**src/rtl/sequenciador_pkg.sv**
```systemverilog
// Shared definitions for the register-bank sequencer: opcodes, FSM states
// and the bit positions of the fixed 8-bit instruction word.
package sequenciador_pkg;

  typedef enum logic [1:0] {
    OP_ADD = 2'b00,
    OP_SUB = 2'b01,
    OP_MOV = 2'b10,
    OP_LI  = 2'b11
  } opcode_e;

  typedef enum logic [1:0] {
    OCIOSO  = 2'd0,
    LEITURA = 2'd1,
    ESCRITA = 2'd2
  } estado_e;

  localparam int INSTR_W = 8;
  localparam int OPC_MSB = 7;
  localparam int OPC_LSB = 6;
  localparam int RD_MSB  = 5;
  localparam int RD_LSB  = 3;
  localparam int RS_MSB  = 2;
  localparam int RS_LSB  = 0;

endpackage

```
**src/rtl/ula_8bits.sv**
```systemverilog
// Combinational ALU for the sequencer: ADD/SUB/MOV/LI with zero and
// carry/borrow flags. Carry on SUB is the borrow, i.e. a < b unsigned.
module ula_8bits
  import sequenciador_pkg::*;
#(
  parameter int DATA_W = 8
) (
  input  opcode_e           opcode_i,
  input  logic [DATA_W-1:0] a_i,
  input  logic [DATA_W-1:0] b_i,
  input  logic [DATA_W-1:0] imm_i,
  output logic [DATA_W-1:0] result_o,
  output logic              zero_o,
  output logic              carry_o
);

  logic [DATA_W:0]   sum;
  logic [DATA_W:0]   diff;
  logic [DATA_W-1:0] res;
  logic              cy;

  // The extra top bit of the widened subtraction is exactly the borrow.
  always_comb begin
    sum  = {1'b0, a_i} + {1'b0, b_i};
    diff = {1'b0, a_i} - {1'b0, b_i};
    res  = '0;
    cy   = 1'b0;
    case (opcode_i)
      OP_ADD: begin
        res = sum[DATA_W-1:0];
        cy  = sum[DATA_W];
      end
      OP_SUB: begin
        res = diff[DATA_W-1:0];
        cy  = diff[DATA_W];
      end
      OP_MOV:  res = b_i;
      OP_LI:   res = imm_i;
      default: res = '0;
    endcase
  end

  assign result_o = res;
  assign carry_o  = cy;
  assign zero_o   = (res == '0);

endmodule

```
**src/rtl/sequenciador_registradores.sv**
```systemverilog
// Three-state access sequencer for BancoDeRegistradores: accepts one
// instruction, reads rd/rs, then writes the ALU result back for one cycle.
module sequenciador_registradores
  import sequenciador_pkg::*;
#(
  parameter int DATA_W = 8
) (
  input  logic              Clock,
  input  logic              Reset,
  input  logic [7:0]        Instr,
  input  logic [DATA_W-1:0] Imediato,
  input  logic              InstrValid,
  output logic              InstrReady,
  output logic [2:0]        RegLido1,
  output logic [2:0]        RegLido2,
  input  logic [DATA_W-1:0] Dado1,
  input  logic [DATA_W-1:0] Dado2,
  output logic [2:0]        RegEscr,
  output logic [DATA_W-1:0] DadoEscr,
  output logic              RegWrite,
  output logic              Done,
  output logic              Zero,
  output logic              Carry
);

  estado_e           estado_q;
  opcode_e           opcode_q;
  logic [DATA_W-1:0] imm_q;
  logic [2:0]        regLido1_q;
  logic [2:0]        regLido2_q;
  logic [2:0]        regEscr_q;
  logic [DATA_W-1:0] dadoEscr_q;
  logic              regWrite_q;
  logic              done_q;
  logic              zero_q;
  logic              carry_q;

  logic [DATA_W-1:0] ulaResult;
  logic              ulaZero;
  logic              ulaCarry;

  ula_8bits #(.DATA_W(DATA_W)) u_ula (
    .opcode_i (opcode_q),
    .a_i      (Dado1),
    .b_i      (Dado2),
    .imm_i    (imm_q),
    .result_o (ulaResult),
    .zero_o   (ulaZero),
    .carry_o  (ulaCarry)
  );

  // RegLido1 doubles as the latched rd, so it also feeds the write address.
  always_ff @(posedge Clock or negedge Reset) begin
    if (!Reset) begin
      estado_q   <= OCIOSO;
      opcode_q   <= OP_ADD;
      imm_q      <= '0;
      regLido1_q <= '0;
      regLido2_q <= '0;
      regEscr_q  <= '0;
      dadoEscr_q <= '0;
      regWrite_q <= 1'b0;
      done_q     <= 1'b0;
      zero_q     <= 1'b0;
      carry_q    <= 1'b0;
    end else begin
      case (estado_q)
        OCIOSO: begin
          if (InstrValid) begin
            opcode_q   <= opcode_e'(Instr[OPC_MSB:OPC_LSB]);
            regLido1_q <= Instr[RD_MSB:RD_LSB];
            regLido2_q <= Instr[RS_MSB:RS_LSB];
            imm_q      <= Imediato;
            estado_q   <= LEITURA;
          end
        end
        LEITURA: begin
          dadoEscr_q <= ulaResult;
          regEscr_q  <= regLido1_q;
          regWrite_q <= 1'b1;
          done_q     <= 1'b1;
          if (opcode_q == OP_ADD || opcode_q == OP_SUB) begin
            zero_q  <= ulaZero;
            carry_q <= ulaCarry;
          end
          estado_q <= ESCRITA;
        end
        ESCRITA: begin
          regWrite_q <= 1'b0;
          done_q     <= 1'b0;
          estado_q   <= OCIOSO;
        end
        default: estado_q <= OCIOSO;
      endcase
    end
  end

  assign InstrReady = Reset && (estado_q == OCIOSO);
  assign RegLido1   = regLido1_q;
  assign RegLido2   = regLido2_q;
  assign RegEscr    = regEscr_q;
  assign DadoEscr   = dadoEscr_q;
  assign RegWrite   = regWrite_q;
  assign Done       = done_q;
  assign Zero       = zero_q;
  assign Carry      = carry_q;

endmodule

```
**config.mk**
```make
export PLATFORM = asap7
export DESIGN_NAME = sequenciador_registradores
export DESIGN_NICKNAME = d
export VERILOG_FILES = /design/src/rtl/sequenciador_pkg.sv /design/src/rtl/ula_8bits.sv /design/src/rtl/sequenciador_registradores.sv
export SDC_FILE = /design/constraint.sdc
export NUM_CORES = 1
export LEC_CHECK = 0
export ABC_CLOCK_PERIOD_IN_PS = 260
export BUFFER_PORTS_ARGS = -buffer_cell BUFx2_ASAP7_75t_R
export CAP_MARGIN = 10
export CORE_UTILIZATION = 40
export CORNER = BC
export DETAILED_ROUTE_END_ITERATION = 10
export GPL_ROUTABILITY_DRIVEN = 0
export PLACE_DENSITY = 0.7
export SYNTH_ARGS = -nofsm -noshare
export SYNTH_HDL_FRONTEND = slang
export SYNTH_SLANG_ARGS = --single-unit
export TNS_END_PERCENT = 10
```
**constraint.sdc**
```tcl
# times in ps, capacitances in fF
create_clock -name Clock -period 260 [get_ports Clock]
set_input_delay 39 -clock Clock [delete_from_list [all_inputs] [get_ports Clock]]
set_output_delay 39 -clock Clock [all_outputs]
set_load 2 [all_outputs]
```
-- Word level (Yosys, flattened, before mapping)
Index checks and enable logic that the tools add are counted.
- mux-type cells: 5
- eq/ne operators: 6
- reduce and logical (&&, ||, !) cells: 8
- add/sub/neg operators: 2
- operators by type and width (operator ; number):
    $pmux 8 s4 ; 1
    $add 8x8->9 ; 1
    $sub 8x8->9 ; 1
    $logic_not 8->1 ; 1
    $eq 2x2->1 const B ; 3
    $eq 2x1->1 const B ; 2
    $logic_not 2->1 ; 2
    $pmux 1 s2 ; 2
    $pmux 2 s2 ; 1
    $reduce_and 2->1 ; 2
    $mux 2 ; 1
    $ne 2x2->1 const B ; 1
    $reduce_bool 2->1 ; 1
    $logic_and 1x1->1 ; 1
    $logic_or 1x1->1 ; 1
- logic and storage cells: 31
- flip-flop bits (word level): 32
- bits of input ports: 35

-- Longest topological paths before layout
Gate-level depths: netlist (run 1).
- word-level depth: 3
- depth in mapped cells: 11
- mapped depth without buffers: 11

-- Hierarchy
A second synthesis (run 1) with hierarchy kept.
- cell total of the unflattened synthesis: 277
- area total of the unflattened synthesis: 35.852 um^2
- by module, submodules not included (module ; area an instance (um^2) ; cells each ; times used):
    sequenciador_registradores ; 20.543 ; 138 ; 1
    ula_8bits ; 15.309 ; 139 ; 1

-- Worst setup path after synthesis (run 1)
No wires, ideal clock.
- path type: in2reg
- start: input Dado2[0]
- end: register zero_q, in the netlist Zero
- setup time: 14.7 ps
- stages: 11
- arrival time: 246.5 ps
- slack: -1.2 ps
- required time: 245.3 ps
- cells stage by stage: AND2x2 FAx1 INVx1 FAx1 AND2x2 AO21x1 OA21x2 OA21x2 AND5x1 AND5x2 AO22x2
- longest elaborated chain between the ends: 3
- elaborated cells between the ends (all ways): 4
- those cells by class: add/sub: 2; mux: 1; reduce/logical: 1
- ends and longest elaborated chain (item ; line ; text):
    from (decl) ; sequenciador_registradores.sv:17 ; input logic [DATA_W-1:0] Dado2,
    $sub 8x8->9 or $add 8x8->9 (tied branches) ; ula_8bits.sv:25, ula_8bits.sv:24 ;
    $pmux 8 s4 * ; ula_8bits.sv:28 ; case (opcode_i)
    $logic_not 8->1 * ; ula_8bits.sv:45 ; assign zero_o = (res == '0);
    to (signal assigned) ; sequenciador_registradores.sv:83 ; zero_q <= ulaZero;
    to (decl) ; sequenciador_registradores.sv:35 ; logic zero_q;
Every way passes the cells marked *; elsewhere a longest branch is shown, timed or not.
A chain may end at the register's enable or synchronous reset.

-- Worst setup path after layout (run 1)
- start: input Dado1[0]
- end: register zero_q, in the netlist Zero
- longest elaborated chain between the ends: 3
- elaborated cells between the ends (all ways): 4
- those cells by class: add/sub: 2; mux: 1; reduce/logical: 1
- ends and longest elaborated chain (item ; line ; text):
    from (decl) ; sequenciador_registradores.sv:16 ; input logic [DATA_W-1:0] Dado1,
    $sub 8x8->9 or $add 8x8->9 (tied branches) ; ula_8bits.sv:25, ula_8bits.sv:24 ;
    $pmux 8 s4 * ; ula_8bits.sv:28 ;
    $logic_not 8->1 * ; ula_8bits.sv:45 ;
Marks and branches as above.

==> impl_metrics.tcl, run 1 <==
set metrics [dict create \
    drive_gt1_share_pct 40.1 \
    core_area_um2 85.3 \
    worst_pin_slew_ps 73.1 \
    die-area_um2 129 \
    grt_max_degree 33 \
    rows 34 \
    cp.required_ps 283 \
    ant_nets 0 \
    synth_ff_type "DFFASRHQNx1" \
    synth-seq-cells 32 \
    fillers 502 \
    rsz0062_at_grt "false" \
    critPathMaxFanout 2 \
    num_vias 2625 \
    cts_buffers 5 \
    finalSetupViolCount 0 \
    drv_cap 0 \
    final_cell_mix "BUFx2, INVx1, AO21x1, DFFASRHQNx1, TIEHIx1" \
    drt_iter0_markers 51 \
    routed_wl_um 671 \
    skew_ps 2.58 \
    start_kind "input port" \
    ys_seq_area_share_pct 34.6 \
    hold_buffers 0 \
    io_pins 57 \
    hold_path.class "in -> reg" \
    wl_m3_um 332 \
    maxSlewHeadroom_pct 77.1 \
    vdd_drop_max_v 0.00495 \
    worstPathArrival_ps 261 \
    dp_slack_ps -16.6 \
    outcome "completed" \
    syn_to_final_growth_pct 22.6 \
    hold_viol 0 \
    post_synth.cell_area_avg_um2 0.133 \
    die_h_um 11.4 \
    fp.dieW_um 11.4 \
    cts_max_path_buffers 2 \
    io_buffers 56 \
    power.density_nw_per_um2 19500 \
    grt_usage_pct 6.59 \
    final_common_cell "BUFx2" \
    wl_m4_um 50 \
    syn_inst 263 \
    drcViolationCount 0 \
    synthArstFlopShare_pct 100 \
    vias_per_cell 6.18 \
    path_class "in -> reg" \
    fin_ws_ps 22.4 \
    ctsRootBufferMaster "BUFx2" \
    finalSetupTns_ps 0 \
    dr.pass1.iters 3 \
    post-cts-setup-buffer-count 0 \
    clk_latency_ps 36 \
    grt_first_pass_wirelength_um 1090 \
    endpoint_kind "flip-flop" \
    p_leak_nw 21.5 \
    max_freq_ghz 4.21 \
    clk_pin_slew_ps 21 \
    diodes 0 \
    wl_m2_um 254 \
    cts.sinks 32 \
    cts_tree "done" \
    synth_area_um2 35.0 \
    overflow 0 \
    nets 395 \
    initial_core_util_pct 41.1 \
    first_global_vias 2487 \
    synth.distinct_cells 42 \
    post-dp-hpwl_um 544 \
    post-route-period-util_pct 91.4 \
    drv_slew 0 \
    synth_warnings 1 \
    post_cts_resized 0 \
    period_minus_slack_ps 238 \
    post_drt_wl_per_cell_um 1.58 \
    cts.htree.levels 2 \
]
## kinds of logic after synthesis
group / count (synthesis) / synth area share [%]
compound gates: 86 / 28.2
simple gates: 69 / 18.5
buf+inv: 55 / 9.58
flops: 32 / 34.6
xor+xnor: 10 / 4.62
fa+ha+maj: 10 / 4.37
other cells: 1 / 0.125
## cell usage after synthesis (2+ instances only)
library cell | n | share of area [%]
BUFx6f | 4 | 1.7
OA22x2 | 5 | 2.1
DFFASRHQNx1 | 32 | 35
AOI22x1 | 2 | 0.83
OA211x2 | 6 | 2.0
XOR2x2 | 5 | 2.3
AND2x2 | 10 | 2.5
AND2x4 | 2 | 0.83
BUFx4f | 3 | 1.0
AND3x1 | 7 | 1.7
FAx1 | 3 | 1.7
AOI211x1 | 3 | 1.5
OA21x2 | 12 | 3.5
AO221x1 | 3 | 1.2
INVx1 | 37 | 4.6
AO21x1 | 34 | 8.5
NAND2x1 | 17 | 4.2
AO22x1 | 4 | 1.5
NOR2x1 | 20 | 5.0
OR2x2 | 3 | 0.75
OAI21x1 | 3 | 1.0
AOI21x1 | 5 | 1.7
BUFx2 | 9 | 1.9
XNOR2x2 | 4 | 1.8
MAJx2 | 7 | 2.6
AOI221x1 | 2 | 1.2
OR3x1 | 6 | 1.5
## report_power, final
part           switching [W]  internal, W
clock              0.0000584    0.0000566
sequential         0.0000353     0.000251
combinational       0.000216     0.000221
## final cells by class
class	count	area, um^2	area share [%]
multi-input cells	175	19.5	45.4
flip-flops and latches	32	12.1	28.3
repair buffers	73	5.57	13.0
well taps	68	1.98	4.62
inverters	38	1.68	3.91
tie cells	32	1.40	3.26
clock buffers	7	0.671	1.56
## worst paths after layout
kind,from,end,slack (ps),depth (start not counted)
max in group asynchronous,Reset,Zero,219,2
worst max register to register,opcode_q[1],Zero,25,8
worst min-delay path,Instr[2],RegLido2[2],12,2
worst max-delay path,Dado1[0],Zero,22,12
worst min register to register,DadoEscr[6],DadoEscr[6],38,1
min in group asynchronous,Reset,RegLido2[0],20,2
## critical path, cell delays in order
cell and delay [ps]:
BUFx2 11, AND2x2 16, FAx1 13, INVx1 16, FAx1 34, AND2x2 17
AO21x1 11, OA21x2 15, OA21x2 17, AND5x1 27, AND5x2 29, AO22x2 15
## routing by layer
layer,GRT usage [%],part of all wire (%),vias to the layer above
M3,13.4,49,122
M6,0,0,0
M5,2.28,4.8,0
M2,14.4,38,1428
M4,2.14,7.5,41
M1,-,-,1034
M7,0,0,-
## stage by stage
step                hold slack (ps)  total power [W]  instance area (um^2)  std cells  utilization [%]
floorplan                      22.1         0.000624                  36.4        294                -
global placement               39.1         0.000729                  42.3        418             49.6
detailed placement             39.2         0.000731                  42.3        418             49.6
CTS                            11.5         0.000844                  42.9        425             50.3
global route                   9.79         0.000870                  42.9        425             50.3
finish                         12.4         0.000838                  42.9        425             50.3
## flip-flops by register name, indices dropped and copies added, names as in the netlist
name	flops
DadoEscr	8
imm_q	8
RegEscr	3
RegLido1	3
RegLido2	3
estado_q	2
opcode_q	2
Carry	1
Done	1
Zero	1
Power figures use the tool's default switching activity.
==> run 2: changes to the inputs <==
- ABC_CLOCK_PERIOD_IN_PS: 260 -> 300
- CORE_ASPECT_RATIO: not set -> 0.9
- PLACE_DENSITY: 0.7 -> 0.68
- clock period: 260 -> 300 ps (I/O delays scaled with it)
==> run 2 against run 1 <==
Against the previous run:
- total power shrank 15%
- worst hold slack gained 6.1 ps
- routed wire length up 1.9%
- cell area shrank 2.3%
- sequential power shrank 12%
==> impl_metrics.tcl, run 2 (same netlist as run 1, synthesis figures left out) <==
set metrics [dict create \
    outcome "completed" \
    overflow 0 \
    hold_path.class "in -> reg" \
    start_kind "input port" \
    clk_pin_slew_ps 21 \
    vdd_drop_max_v 0.00474 \
    dr.pass1.iters 2 \
    post_cts_resized 0 \
    drt_iter0_markers 94 \
    hold_viol 0 \
    clk_latency_ps 36 \
    path_class "in -> reg" \
    critPathMaxFanout 3 \
    final_cell_mix "BUFx2, INVx1, AO21x1, DFFASRHQNx1, TIEHIx1" \
    reg2reg_slack_ps 62 \
    drcViolationCount 0 \
    diodes 0 \
    cts.sinks 32 \
    final_common_cell "BUFx2" \
    fp.dieW_um 11.9 \
    io_pins 57 \
    core_area_um2 84.9 \
    timing.rr.end "Zero" \
    drive_gt1_share_pct 38.5 \
    p_int_w 0.000445 \
    finalSetupTns_ps 0 \
    initial_core_util_pct 41.2 \
    p_leak_nw 20.7 \
    skew_ps 2.70 \
    min_from "Imediato[3]" \
    max_freq_ghz 3.94 \
    ctsRootBufferMaster "BUFx2" \
    post-dp-hpwl_um 554 \
    worstPathArrival_ps 277 \
    first_global_vias 2420 \
    maxSlewHeadroom_pct 73.9 \
    cts.htree.levels 2 \
    power.density_nw_per_um2 17000 \
    nets 385 \
    routed_wl_um 684 \
    slowest_stage "FAx1" \
    finalSetupViolCount 0 \
    cp_slowest_stage_delay_ps 35 \
    fin_hold_ws_ps 18.5 \
    cts_buffers 5 \
    worstPathCellList "BUFx2 > AND2x2 > FAx1 > INVx1 > FAx1 > AND2x2 > AO21x1 > OA21x2 > OA21x2 > AND5x1 > AND5x2 > AO22x2" \
    worstHoldEndpoint "imm_q[3]" \
    period_minus_slack_ps 254 \
    final_area_um2 41.9 \
    endpoint_kind "flip-flop" \
    grt_usage_pct 6.66 \
    r2r_cells 7 \
    cts_tree "done" \
    cp.required_ps 323 \
    power_switching_w 0.000267 \
    post-cts-setup-buffer-count 0 \
    io_buffers 56 \
    ant_nets 0 \
    rsz0062_at_grt "false" \
    drv_cap 0 \
    switching_share_pct 37.4 \
    num_vias 2587 \
    grt_max_degree 34 \
    die_h_um 10.9 \
    pwr-share-seq_pct 35.3 \
    holdPathStages 2 \
    r2r_start "opcode_q[0]" \
    vias_per_cell 6.28 \
    drv_slew 0 \
    post-route-period-util_pct 84.5 \
    fin_ws_ps 46.4 \
    cts_max_path_buffers 2 \
    place_area_um2 41.3 \
    dp_slack_ps 9.39 \
    hold_buffers 0 \
    die-area_um2 129 \
    post_drt_wl_per_cell_um 1.66 \
    p_comb_share_pct 51.1 \
    syn_to_final_growth_pct 19.8 \
    worst_pin_slew_ps 83.5 \
    grt_first_pass_wirelength_um 1130 \
    fillers 472 \
    rows 32 \
    p_clk_share_pct 13.6 \
]
==> run 2: power groups by stage <==
stage | sequential, W | clock, W | combinational [W]
2_1_floorplan | 0.000246 | 0 | 0.000295
3_3_place_gp | 0.000256 | 0 | 0.000364
3_5_place_dp | 0.000256 | 0 | 0.000366
4_1_cts | 0.000251 | 0.0000987 | 0.000367
5_1_grt | 0.000255 | 0.000103 | 0.000383
6_report | 0.000251 | 0.0000970 | 0.000364
==> run 2: through the flow <==
stage | total power (W) | instances | utilization, %
2_1_floorplan | 0.000541 | 294 | -
3_3_place_gp | 0.000620 | 404 | 48.6
3_5_place_dp | 0.000622 | 404 | 48.6
4_1_cts | 0.000717 | 412 | 49.4
5_1_grt | 0.000741 | 412 | 49.4
6_report | 0.000712 | 412 | 49.4
==> run 2: metal layers <==
layer / track usage, % / wire, um
M2: 16.4 / 284
M3: 12.0 / 308
M4: 2.31 / 58
M5: 2.22 / 33
M6: 0 / 0
M7: 0 / 0
==> run 2: how the worst max path moves through the flow <==
| stage | end | cells after the start | startpoint |
|---|---|---|---|
| after CTS | Zero | 12 | Dado1[0] |
| after detailed placement | Zero | 12 | Dado1[0] |
| after global routing | Zero | 12 | Dado1[0] |
| final | Zero | 12 | Dado1[0] |
| after global placement | Zero | 12 | Dado1[0] |
| after floorplan | Zero | 11 | Dado2[0] |
==> run 2: worst max-delay path, delay by kind of cell <==
family / cells / cell delay, ps
compound gates: 4 / 59
fa+ha+maj: 2 / 48
buf+inv: 2 / 29
simple gates: 4 / 95
==> run 2: final cells by class <==
type                       count  area, um^2  area share [%]
clock buffer                   8       0.685            1.63
tap                           64        1.87            4.45
inverter                      38        1.68            4.00
timing repair buffer          63        4.69            11.2
sequential                    32        12.1            28.9
tie                           32        1.40            3.34
multi-input combinational    175        19.5            46.5
==> run 3: changes to the inputs <==
- ABC_CLOCK_PERIOD_IN_PS: 300 -> 220
- PLACE_DENSITY: 0.68 -> 0.7
- clock period: 300 -> 220 ps (I/O delays scaled with it)
==> run 3 against run 2 <==
Against the previous run:
- the flow now finishes with violations (setup timing)
- critical path depth unchanged
- clock-buffer cell count fell by 1
- sequential power up 34%
- utilization increased by 4.1 points
- clock power grew 46%
- sequential share of layout area is 2.2 points lower
- combinational power grew 54%
- die area unchanged
- cell area increased by 8.2%
==> impl_metrics.tcl, run 3 (same netlist as run 1, synthesis figures left out) <==
set metrics [dict create \
    dr.pass1.iters 3 \
    wl_m2_um 275 \
    first_global_vias 2748 \
    diodes 0 \
    num_vias 2752 \
    skew_ps 3.06 \
    drcViolationCount 0 \
    cts_buffers 5 \
    cp.required_ps 243 \
    drv_slew 0 \
    vdd_drop_max_v 0.00724 \
    r2r_start "opcode_q[1]" \
    hold_path.class "in -> reg" \
    dp_slack_ps -47.1 \
    overflow 0 \
    p_leak_nw 23.6 \
    max_freq_ghz 4.45 \
    critPathBufInv 2 \
    r2r_cells 8 \
    die-area_um2 129 \
    initial_core_util_pct 41.2 \
    worstPathCellList "BUFx6f > AND2x4 > FAx1 > INVx1 > FAx1 > AND2x2 > AO21x1 > OA21x2 > OA21x2 > AND5x2 > AND5x2 > AO22x2" \
    syn_to_final_growth_pct 29.6 \
    fin_cells 445 \
    fp.dieW_um 11.9 \
    critPathLaunch "Dado1[0]" \
    outcome "finished with violations" \
    clk_latency_ps 37 \
    grt_usage_pct 7.08 \
    rows 32 \
    drv_cap 0 \
    slowest_stage "FAx1" \
    ctsRootBufferMaster "BUFx2" \
    hold_viol 0 \
    wl_m4_um 67 \
    final_cell_mix "BUFx2, BUFx3, INVx1, AO21x1" \
    clk_pin_slew_ps 22 \
    fin_ws_ps -4.62 \
    routed_wl_um 722 \
    core_area_um2 84.9 \
    place_inst 434 \
    start_kind "input port" \
    cts.sinks 32 \
    timing.rr.end "Zero" \
    critPathCapture "Zero" \
    grt_max_degree 33 \
    worstPathArrival_ps 248 \
    fin_hold_ws_ps 5.65 \
    rsz0062_at_grt "true" \
    ant_nets 0 \
    hold_buffers 0 \
    crit_family "simple AND/OR/NAND/NOR gates" \
    cts_tree "done" \
    power.density_nw_per_um2 22900 \
    io_pins 57 \
    path_class "in -> reg" \
    post-dp-hpwl_um 588 \
    wl_m3_um 348 \
    fillers 489 \
    endpoint_kind "flip-flop" \
    post-route-period-util_pct 102 \
    nets 419 \
    crit_cells 12 \
    period_minus_slack_ps 225 \
    reg2reg_slack_ps 1 \
    critPathMaxFanout 2 \
    io_buffers 56 \
    vias_per_cell 6.18 \
    final_common_cell "BUFx2" \
    grt_first_pass_wirelength_um 1200 \
    post_drt_wl_per_cell_um 1.62 \
    violations "setup timing" \
    cts_max_path_buffers 2 \
    die_h_um 10.9 \
    drive_gt1_share_pct 44.1 \
    finalSetupViolCount 1 \
    cp_slowest_stage_delay_ps 33 \
    drt_iter0_markers 52 \
    maxSlewHeadroom_pct 78.1 \
    worst_pin_slew_ps 70.2 \
    cts.htree.levels 2 \
]
## run 3: area by class of cell
cell class                 count  area [um^2]  share of cell area [%]
clock buffer                   7        0.714                    1.57
inverter                      38         1.68                    3.69
multi-input combinational    175         19.7                    43.5
sequential                    32         12.1                    26.7
tap                           64         1.87                    4.11
tie                           32         1.40                    3.08
timing repair buffer          97         7.87                    17.3
## run 3: power by group
part           switching (W)  internal, W  leakage, nW
clock              0.0000710    0.0000713        0.522
combinational       0.000269     0.000291         19.3
sequential         0.0000394     0.000297         3.72
total               0.000379     0.000659         23.6
## run 3: how the worst min path moves through the flow
stage / start / depth (start not counted) / end
floorplan: Reset / 0 / Carry
global placement: DadoEscr[6] / 1 / DadoEscr[6]
detailed placement: DadoEscr[6] / 1 / DadoEscr[6]
CTS: Instr[1] / 2 / RegLido2[1]
global route: Imediato[0] / 2 / imm_q[0]
finish: Imediato[2] / 2 / imm_q[2]
## run 3: repair_timing
item / in CTS / in global routing
pin swaps: 8 / 0
cloned: 0 / 0
resized for setup: 7 / 0
setup buffers: 2 / 2
endpoints found under the setup margin: 2 / 2
## run 3: routing by layer
metal  vias up  global-route usage, %  part of all wire, %
M4          33                   2.82                  9.3
M7           -                      0                    0
M5           0                   2.38                  4.3
M1        1081                      -                    -
M3         141                   13.6                   48
M6           0                      0                    0
M2        1497                   15.9                   38
## run 3: stage by stage
stage	utilization [%]	setup TNS [ps]	total power, W	area, um^2
floorplan	-	-29.7	0.000738	36.4
global placement	51.8	-194	0.000889	44.0
detailed placement	51.8	-219	0.000894	44.0
CTS	53.2	-6.96	0.00104	45.2
global route	53.5	-6.04	0.00108	45.4
finish	53.5	-4.62	0.00104	45.4
